## src/rtl/down_timer_arbiter.sv

```systemverilog
// Two-requester arbiter sharing one down-counter: IDLE -> COUNT -> DONE -> IDLE.
// Define DOWN_TIMER_ARB_RR_EN for round-robin arbitration; otherwise req0 has fixed priority.
module down_timer_arbiter #(
  parameter int WIDTH = 3
) (
  input  logic             clk,
  input  logic             rst,
  input  logic             req0,
  input  logic             req1,
  input  logic [WIDTH-1:0] load0,
  input  logic [WIDTH-1:0] load1,
  input  logic             pause,
  output logic             gnt0,
  output logic             gnt1,
  output logic             done0,
  output logic             done1,
  output logic             busy,
  output logic [WIDTH-1:0] count
);

  localparam logic [1:0] IDLE  = 2'd0;
  localparam logic [1:0] COUNT = 2'd1;
  localparam logic [1:0] DONE  = 2'd2;

  logic [1:0] state;
  logic       last;
  logic       any_req;
  logic       pick1;

  // Requester selection for the next grant; pick1 means requester 1 wins.
  always_comb begin
    any_req = req0 | req1;
`ifdef DOWN_TIMER_ARB_RR_EN
    pick1 = req1 & (~req0 | ~last);
`else
    pick1 = req1 & ~req0;
`endif
  end

  // Control FSM, shared counter and registered outputs.
  always_ff @(posedge clk) begin
    if (rst) begin
      state <= IDLE;
      count <= {WIDTH{1'b1}};
      gnt0  <= 1'b0;
      gnt1  <= 1'b0;
      done0 <= 1'b0;
      done1 <= 1'b0;
      busy  <= 1'b0;
      last  <= 1'b1;
    end else begin
      case (state)
        IDLE: begin
          done0 <= 1'b0;
          done1 <= 1'b0;
          if (any_req) begin
            state <= COUNT;
            gnt0  <= ~pick1;
            gnt1  <= pick1;
            count <= pick1 ? load1 : load0;
            last  <= pick1;
            busy  <= 1'b1;
          end else begin
            gnt0 <= 1'b0;
            gnt1 <= 1'b0;
            busy <= 1'b0;
          end
        end
        COUNT: begin
          // Pause freezes both the count and the state; zero is terminal, no wrap.
          if (!pause) begin
            if (count != {WIDTH{1'b0}}) begin
              count <= count - {{(WIDTH-1){1'b0}}, 1'b1};
            end else begin
              state <= DONE;
              done0 <= gnt0;
              done1 <= gnt1;
            end
          end
        end
        DONE: begin
          state <= IDLE;
          gnt0  <= 1'b0;
          gnt1  <= 1'b0;
          done0 <= 1'b0;
          done1 <= 1'b0;
          busy  <= 1'b0;
        end
        default: begin
          state <= IDLE;
          gnt0  <= 1'b0;
          gnt1  <= 1'b0;
          done0 <= 1'b0;
          done1 <= 1'b0;
          busy  <= 1'b0;
        end
      endcase
    end
  end

endmodule

```

## config.mk

```make
export PLATFORM = asap7
export DESIGN_NAME = down_timer_arbiter
export DESIGN_NICKNAME = d
export VERILOG_FILES = /design/src/rtl/down_timer_arbiter.sv
export SDC_FILE = /design/constraint.sdc
export NUM_CORES = 1
export LEC_CHECK = 0
export BUFFER_PORTS_ARGS = -buffer_cell BUFx2_ASAP7_75t_R
export CAP_MARGIN = 20
export CORE_AREA = 1 1 5.1 5.3
export CORNER = WC
export CTS_CLUSTER_DIAMETER = 30
export CTS_CLUSTER_SIZE = 16
export DETAILED_ROUTE_END_ITERATION = 10
export DIE_AREA = 0 0 6.1 6.3
export GPL_TIMING_DRIVEN = 0
export PLACE_DENSITY = 0.84
export SYNTH_ARGS = -nofsm -noshare
export SYNTH_HDL_FRONTEND = slang
export SYNTH_SLANG_ARGS = --single-unit
export TNS_END_PERCENT = 30
```

## constraint.sdc

```tcl
# times in ps, capacitances in fF
create_clock -name clk -period 1005 [get_ports clk]
set_clock_uncertainty 15 [all_clocks]
set_input_delay 100.5 -clock clk [delete_from_list [all_inputs] [get_ports clk]]
set_output_delay 100.5 -clock clk [all_outputs]
set_load 0.5 [all_outputs]
```

==> qor.csv, run 1 <==
metric,value,unit
ios,19,
clock.fmax,2700,MHz
max_slew_margin,70.0,%
wl_m2,47,um
yosysTopAreaCellShare,36.8,%
grt_max_degree,8,
core,16.4,sq um
cts_resized,0,
grt_pass1_wl,237,um
gp_congestion,0.474,
clock-root-buffer,BUFx2,
reg2reg_depth,5,
drt_wl_total,139,um
setup_viol,0,
diodes,0,
die_width,6.10,um
fill_cells,98,
ant_nets,0,
synthArstFlopShare,0,%
ir_drop,587,uV
slowest_delay,116,ps
netlist_area,7.93,sq um
dp_hpwl,116,um
cts_buffer_depth,2,
drive_above_1_share,49.4,%
die_h,6.30,um
cts_setup_buffers,0,
rsz0062_at_grt,no,
numCtsBuffers,3,
drt_iter0_drc,11,
drc,0,
syn_area_per_cell,0.120,sq um
final_net_count,100,
worst_pin_slew,96.0,ps
crit_fanout,7,
synth.net_count,77,
dpl_cell_area,10.1,sq um
tritoncts,built,
status,"complete, no violations",
min_path_type,register to register,
postSynthCellCount,66,
cts.sinks,10,
cp_data_required_time,1043,ps
finalCriticalPeriod,370,ps
stdcell_area,10.3,sq um
drv_slew,0,
final_cells,117,
portBuffers,18,
synth_comb_area_leader,compound AO/OA/AOI/OAI gates,
dieArea,38.4,sq um
setup_slack,635,ps
cts.clk_slew.worst_paths,27,ps
gr-total-overflow,0,
period_share,36.8,%
clk_latency,58,ps
synth_common_cells,"DFFHQNx1, AO21x1, INVx1",
place_ws,638,ps
grt_util_all_layers,5.00,%
finalHoldViolations,0,
final_core_util,63.0,%
synthAdderAreaFrac,0,%
hold_depth,1,
synthSimpleGateAreaFrac,22.2,%
start_kind,register,
arrival,409,ps
ys_seq_elements,10,
end_kind,register,
synth.area.top_cells,"DFFHQNx1, AO21x1, NAND2x1",
area_growth,30.3,%
via_per_inst,5.55,
path_cells,INVx3 -> OR3x1 -> OA211x2 -> OA21x2 -> AO221x2,
num_rows,15,
synth.most_common_cell,DFFHQNx1,
ys_warn_count,1,
ctsHoldBuffers,0,
total_leakage_power,111,nW
dpl.cell_count,114,
synth_compound_area_share,30.1,%
crit_type,register to register,
regArea,2.92,sq um
start_util,48.4,%
yosysSeqAreaShare,36.8,%
dr.pass1.iters,2,
m3RoutedLength,65,um
cap_violations,0,
grt_pass1_vias,614,
routedWlPerCell,1.19,um
crit_slowest_cell,DFFHQNx1,
setup_tns,0,ps
multiInputGateArea,4.16,sq um
htreeDepth,1,
synthXorXnorAreaFrac,0,%
yosys.area.top_type,DFFHQNx1,
m4RoutedLength,18,um
powerDensity,2150,nW/um^2
synth_cell_types,20,
via_count,649,
synth_flop_cell,DFFHQNx1,
registers in the layout, summed over array words and instances (netlist names):
name,cells
gnt0,1
busy,1
done0,1
state,2
count,3
done1,1
gnt1,1
stage by stage:
stage          total power [W]  hold WS (ps)
2_1_floorplan        0.0000155          67.0
3_3_place_gp         0.0000171          68.9
3_5_place_dp         0.0000172          69.1
4_1_cts              0.0000222          67.0
5_1_grt              0.0000228          65.8
6_report             0.0000223          66.0
report_power, final:
group	switching (W)	total (W)	internal (W)
logic	0.00000255	0.00000597	0.00000334
registers	0.000000708	0.0000110	0.0000102
clock network	0.00000295	0.00000533	0.00000238
total	0.00000620	0.0000223	0.0000160
layer usage:
layer | track usage (%) | vias up | part of all wire, %
M3 | 9.03 | 41 | 47
M1 | - | 264 | -
M6 | 0 | 0 | 0
M7 | 0 | - | 0
M4 | 3.21 | 14 | 13
M5 | 3.26 | 0 | 5.8
M2 | 9.30 | 330 | 34
critical path, delay by kind of cell (launching register included):
family	cells	cell delay, ps
buf+inv	1	27
compound gates	3	151
flops	1	116
simple gates	1	55
area by class of cell:
type	count	area share, %
Sequential cell	10	28.2
Timing Repair Buffer	18	12.7
Clock buffer	3	2.12
Inverter	12	6.21
Multi-Input combinational cell	41	40.2
Buffer	3	2.12
Tap cell	30	8.46
cells in the final DEF (no fill, tap or decap), drive strengths merged:
cell,synthesis,routed
BUF,3,24
OA211,4,4
AO21,9,9
INV,12,12
AOI211,2,2
AO221,3,3
OR2,1,1
DFFHQN,10,10
AND2,5,5
OR3,2,2
AND3,4,4
AOI21,1,1
OA21,2,2
NAND2,6,6
NOR2,2,2
kinds of logic (layout without fill, tap and decap cells):
family / Yosys count / in the layout
AOI/OAI and AO/OA: 21 / 21
and+or+nand+nor: 20 / 20
DFF: 10 / 10
buffers and inverters: 15 / 36
worst paths after layout:
kind / from / to / slack, ps
max: state[0] / count[0] / 635
min: gnt1 / done1 / 66
max reg2reg: state[0] / count[0] / 635
min reg2reg: gnt1 / done1 / 66
Note: power is estimated with default switching activity, not from simulation.
==> inputs of run 2 (changes only) <==
ABC_AREA = 1   (was default)
CORE_AREA = default   (was 1 1 5.1 5.3)
CORE_MARGIN = 1   (was default)
CORE_UTILIZATION = 47   (was default)
DIE_AREA = default   (was 0 0 6.1 6.3)
PLACE_DENSITY = 0.83   (was 0.84)
clock period = 340 ps   (was 1005 ps; I/O delays follow)
==> run 2 against run 1 <==
Net effect:
- cell count increased by 17%
- die area rose by 15%
- synthesized cell count up 26%
- setup slack lost 620 ps
- critical path type unchanged
==> qor.csv, run 2 <==
metric,value,unit
drv_slew,0,
portBuffers,17,
r2r_start,state[1],
wl_m2,62,um
layout_commonest_cell,BUFx2,
netlist_area,10.1,sq um
crit_end,count[2],
synthArstFlopShare,0,%
clock-root-buffer,BUFx2,
arrival,351,ps
setup_viol,0,
synth.net_count,94,
dieArea,44.0,sq um
via_count,715,
synthAdderAreaFrac,0,%
final_net_count,117,
yosys.area.top_type,DFFHQNx1,
gp_congestion,0.464,
synth_compound_area_share,24.7,%
drt_wl_total,159,um
clkPwrFrac,27.3,%
cts_buffer_depth,2,
ios,19,
reg2reg_depth,7,
crit_slowest_cell,DFFHQNx1,
tritoncts,built,
layout_common_cells,"BUFx2, INVx1, DFFHQNx1",
drc,0,
numCtsBuffers,3,
swShare,32.6,%
dr.pass1.iters,2,
start_util,51.0,%
drive_above_1_share,46.7,%
synth_cell_types,19,
synth.area.top_cells,"DFFHQNx1, NAND2x2, AOI21x1",
syn_area_per_cell,0.122,sq um
min_path_type,input pin to register,
top_register,count,
synthXorXnorAreaFrac,0,%
clk_latency,58,ps
yosysSeqAreaShare,28.9,%
power.total,0.0000764,W
cp_data_required_time,364,ps
synth_comb_area_leader,simple AND/OR/NAND/NOR gates,
period_share,96.3,%
die_width,6.64,um
regToRegSetupSlack,13,ps
path_cells,BUFx12f -> AND2x4 -> NAND2x2 -> NAND2x2 -> NOR2x2 -> OAI21x1 -> NAND2x2,
grt-busiest-layer,M2,
via_per_inst,5.22,
grt_util_m3,9.28,%
postSynthCellCount,83,
synth_common_cells,"DFFHQNx1, INVx1, NOR2x1",
startpoint,state[1],
grtUsagem4,1.76,%
clock.fmax,3050,MHz
synth_flop_cell,DFFHQNx1,
end_kind,register,
cap_violations,0,
reg_top3,"count: 3 flops, state: 2 flops",
p_switching,0.0000249,W
rsz0062_at_grt,no,
ys_seq_elements,10,
htreeDepth,1,
m4RoutedLength,13,um
ir_drop,2180,uV
finalCriticalPeriod,327,ps
grt_pass1_vias,742,
stdcell_area,12.7,sq um
cts.clk_slew.worst_paths,32,ps
worst_pin_slew,85.5,ps
start_kind,register,
routedWlPerCell,1.16,um
largest_register_ffs,3,
core,19.8,sq um
m3RoutedLength,70,um
dp_hpwl,139,um
ant_nets,0,
crit_type,register to register,
slowest_delay,94,ps
powerDensity,6020,nW/um^2
status,"complete, no violations",
timing.rr.end,count[2],
diodes,0,
crit_fanout,7,
yosysTopAreaCellShare,28.9,%
seqPwrFrac,42.2,%
dpl_cell_area,12.3,sq um
total_leakage_power,144,nW
max_slew_margin,73.3,%
grt_util_all_layers,5.35,%
num_rows,16,
area_growth,25.5,%
final_core_util,64.0,%
setup_tns,0,ps
grt_use_m2,11.1,%
drt_iter0_drc,4,
p_int,0.0000514,W
finalHoldViolations,0,
gr-total-overflow,0,
ys_warn_count,1,
die_h,6.64,um
p_comb_share,30.5,%
worst_path_most_repeated_cell,NAND2x2,
grt_max_degree,8,
synthSimpleGateAreaFrac,32.6,%
cts.sinks,10,
grt_pass1_wl,294,um
==> run 2: repair_timing <==
item                                   4_1_cts  5_1_grt
endpoints found under the hold margin        1        0
hold buffers                                 1        0
gates resized for setup                      0        0
setup buffers                                0        0
==> run 2: area by class of cell <==
cell class / instances / area, sq um
fillers: 116 / 7.14
multi-input cells: 51 / 5.79
flip-flops and latches: 10 / 2.92
repair buffers: 18 / 1.31
well taps: 32 / 0.933
inverters: 17 / 0.846
plain buffers: 5 / 0.554
clock buffers: 4 / 0.335
==> run 2: layer usage <==
| metal | part of all wire, % | vias up |
|---|---|---|
| M5 | 8.2 | 0 |
| M3 | 44 | 39 |
| M2 | 39 | 360 |
| M1 | - | 304 |
| M6 | 0 | 0 |
| M4 | 8.2 | 12 |
| M7 | 0 | - |
==> run 2: power groups by stage <==
stage                     sequential [W]  combinational, W   clock, W
after floorplan                0.0000330         0.0000182          0
after global placement         0.0000332         0.0000231          0
after global routing           0.0000324         0.0000247  0.0000227
final                          0.0000323         0.0000233  0.0000209
after detailed placement       0.0000332         0.0000233          0
after CTS                      0.0000323         0.0000235  0.0000212
==> run 2: worst max-delay path, delay by kind of cell, from the launching register on <==
family	cells	cell delay (ps)
AO/OA/AOI/OAI	1	28
flip-flops	1	94
buffers and inverters	1	40
AND/OR/NAND/NOR	5	128
==> run 2: worst min path at each step <==
stage                     start        to  slack (ps)  cells past startpoint
final                     pause  state[1]          10                      3
after CTS                 pause  state[1]           8                      3
after global placement      rst  state[0]          58                      2
after detailed placement    rst  state[0]          58                      2
after global routing      pause  state[1]           5                      3
after floorplan           pause  state[1]          39                      2
==> run 2: cell families (layout without fill, tap and decap cells) <==
group           count (synthesis)  in the layout
buf+inv                        22             44
simple gates                   29             29
flops                          10             10
compound gates                 22             22
==> run 2: through the flow <==
step / instances / worst slack [ps] / hold slack, ps
6_report: 137 / 12.6 / 9.97
5_1_grt: 137 / 0.0328 / 4.54
4_1_cts: 137 / 12.1 / 7.94
3_5_place_dp: 132 / 13.0 / 57.9
3_3_place_gp: 132 / 17.2 / 57.6
2_1_floorplan: 83 / 28.4 / 39.3
==> inputs of run 3 (changes only) <==
BUFFER_PORTS_ARGS = default   (was -buffer_cell BUFx2_ASAP7_75t_R)
CORE_UTILIZATION = 54   (was 47)
DONT_BUFFER_PORTS = 1   (was default)
PLACE_DENSITY = 0.82   (was 0.83)
==> run 3 against run 2 <==
Net effect:
- cell count down 12%
- design area down 9.4%
- fmax up 1.1%
- clock power down 23%
- sequential share of layout area up 2.4 points
- total power down 10%
- clock-buffer cell count down 1
- global-route usage up 0.42 points
- routed wire length up 5.7%
==> qor.csv, run 3 (synthesis results as in run 2) <==
metric,value,unit
crit_fanout,7,
setup_tns,0,ps
path_cells,BUFx12f -> AND2x4 -> NAND2x2 -> NAND2x2 -> NOR2x2 -> OAI21x1 -> NAND2x2,
cp_data_required_time,364,ps
num_rows,15,
tritoncts,built,
ir_drop,1820,uV
setup_viol,0,
cts.clk_slew.worst_paths,28,ps
drt_wl_total,168,um
layout_common_cells,"BUFx2, INVx1, DFFHQNx1",
die_h,6.33,um
htreeDepth,1,
p_int,0.0000453,W
drive_above_1_share,37.8,%
arrival,348,ps
fill_cells,107,
grt_util_all_layers,5.77,%
grt_max_degree,8,
cp.depth,7,
die_width,6.33,um
finalHoldViolations,0,
crit_type,register to register,
area_growth,13.7,%
cts_buffer_depth,2,
path_buf_inv,1,
power.total,0.0000687,W
startpoint,state[1],
portBuffers,0,
r2r_start,state[1],
via_count,679,
clock-root-buffer,BUFx2,
drc,0,
end_kind,register,
grt_pass1_vias,698,
numCtsBuffers,3,
dp_hpwl,134,um
worst_path_most_repeated_cell,NAND2x2,
regToRegSetupSlack,16,ps
dr.pass1.iters,2,
swShare,33.9,%
crit_slowest_cell,DFFHQNx1,
period_share,95.2,%
powerDensity,5980,nW/um^2
status,"complete, no violations",
core,17.3,sq um
reg2reg_depth,7,
max_slew_margin,73.6,%
p_switching,0.0000233,W
min_path_type,input pin to register,
ios,19,
clk_latency,58,ps
diodes,0,
reg_top3,"count: 3 flops, state: 2 flops",
crit_end,count[2],
total_leakage_power,124,nW
seqPwrFrac,47.0,%
start_kind,register,
gr-total-overflow,0,
p_comb_share,29.8,%
gp_congestion,0.467,
final_core_util,66.5,%
largest_register_ffs,3,
slowest_delay,93,ps
ant_nets,0,
final_net_count,103,
dieArea,40.0,sq um
layout_commonest_cell,BUFx2,
worst_pin_slew,84.6,ps
cp_top_family,simple AND/OR/NAND/NOR gates,
cts.sinks,10,
via_per_inst,5.66,
timing.rr.end,count[2],
start_util,58.5,%
clkPwrFrac,23.2,%
drv_slew,0,
finalCriticalPeriod,324,ps
drt_iter0_drc,10,
rsz0062_at_grt,no,
fin_worst_hold_slack,0.862,ps
grt_pass1_wl,288,um
top_register,count,
routedWlPerCell,1.40,um
clock.fmax,3090,MHz
cap_violations,0,
run 3: cell types whose count changed in the layout (fill, tap and decap cells not counted):
cell | previous run | this run
BUFx2 | 25 | 11
BUFx4f | 1 | 0
run 3: how the worst min path moves through the flow:
stage	end	from	cells past startpoint
global placement	state[1]	pause	2
floorplan	state[1]	pause	2
detailed placement	state[1]	pause	2
finish	count[0]	load1[0]	4
global route	count[0]	load1[0]	4
CTS	count[0]	load1[0]	4
run 3: layout make-up:
| class | count | area [sq um] | share of cell area [%] |
|---|---|---|---|
| well taps | 30 | 0.875 | 7.61 |
| repair buffers | 4 | 0.292 | 2.54 |
| flip-flops and latches | 10 | 2.92 | 25.4 |
| inverters | 17 | 0.846 | 7.36 |
| plain buffers | 5 | 0.554 | 4.82 |
| clock buffers | 3 | 0.219 | 1.90 |
| multi-input cells | 51 | 5.79 | 50.4 |
run 3: worst min-delay path, stage by stage:
cell	delay [ps]
AOI21x1	15
AOI21x1	15
AOI21x1	20
NAND2x2	12
run 3: per-stage QoR:
stage / cell area (sq um) / setup slack, ps / std cells
finish: 11.5 / 16.3 / 120
global route: 11.5 / 6.02 / 120
CTS: 11.5 / 15.2 / 120
detailed placement: 11.0 / 14.9 / 113
global placement: 11.0 / 17.9 / 113
floorplan: 10.1 / 28.4 / 83
run 3: power by group through the flow:
stage | clock, W | sequential [W] | combinational (W)
6_report | 0.0000160 | 0.0000323 | 0.0000205
5_1_grt | 0.0000169 | 0.0000324 | 0.0000216
4_1_cts | 0.0000163 | 0.0000323 | 0.0000206
3_5_place_dp | 0 | 0.0000332 | 0.0000198
3_3_place_gp | 0 | 0.0000332 | 0.0000195
2_1_floorplan | 0 | 0.0000330 | 0.0000182
run 3: layer usage:
| layer | track usage, % | wire, um | vias up |
|---|---|---|---|
| M1 | - | - | 275 |
| M2 | 11.3 | 63 | 347 |
| M3 | 10.8 | 74 | 40 |
| M4 | 2.89 | 16 | 17 |
| M5 | 3.48 | 14 | 0 |
| M6 | 0 | 0 | 0 |
| M7 | 0 | 0 | - |
run 3: timing repair:
item                                   CTS  global route
gates resized for setup                  0             0
hold buffers                             4             0
endpoints found under the hold margin    4             0
setup buffers                            0             0
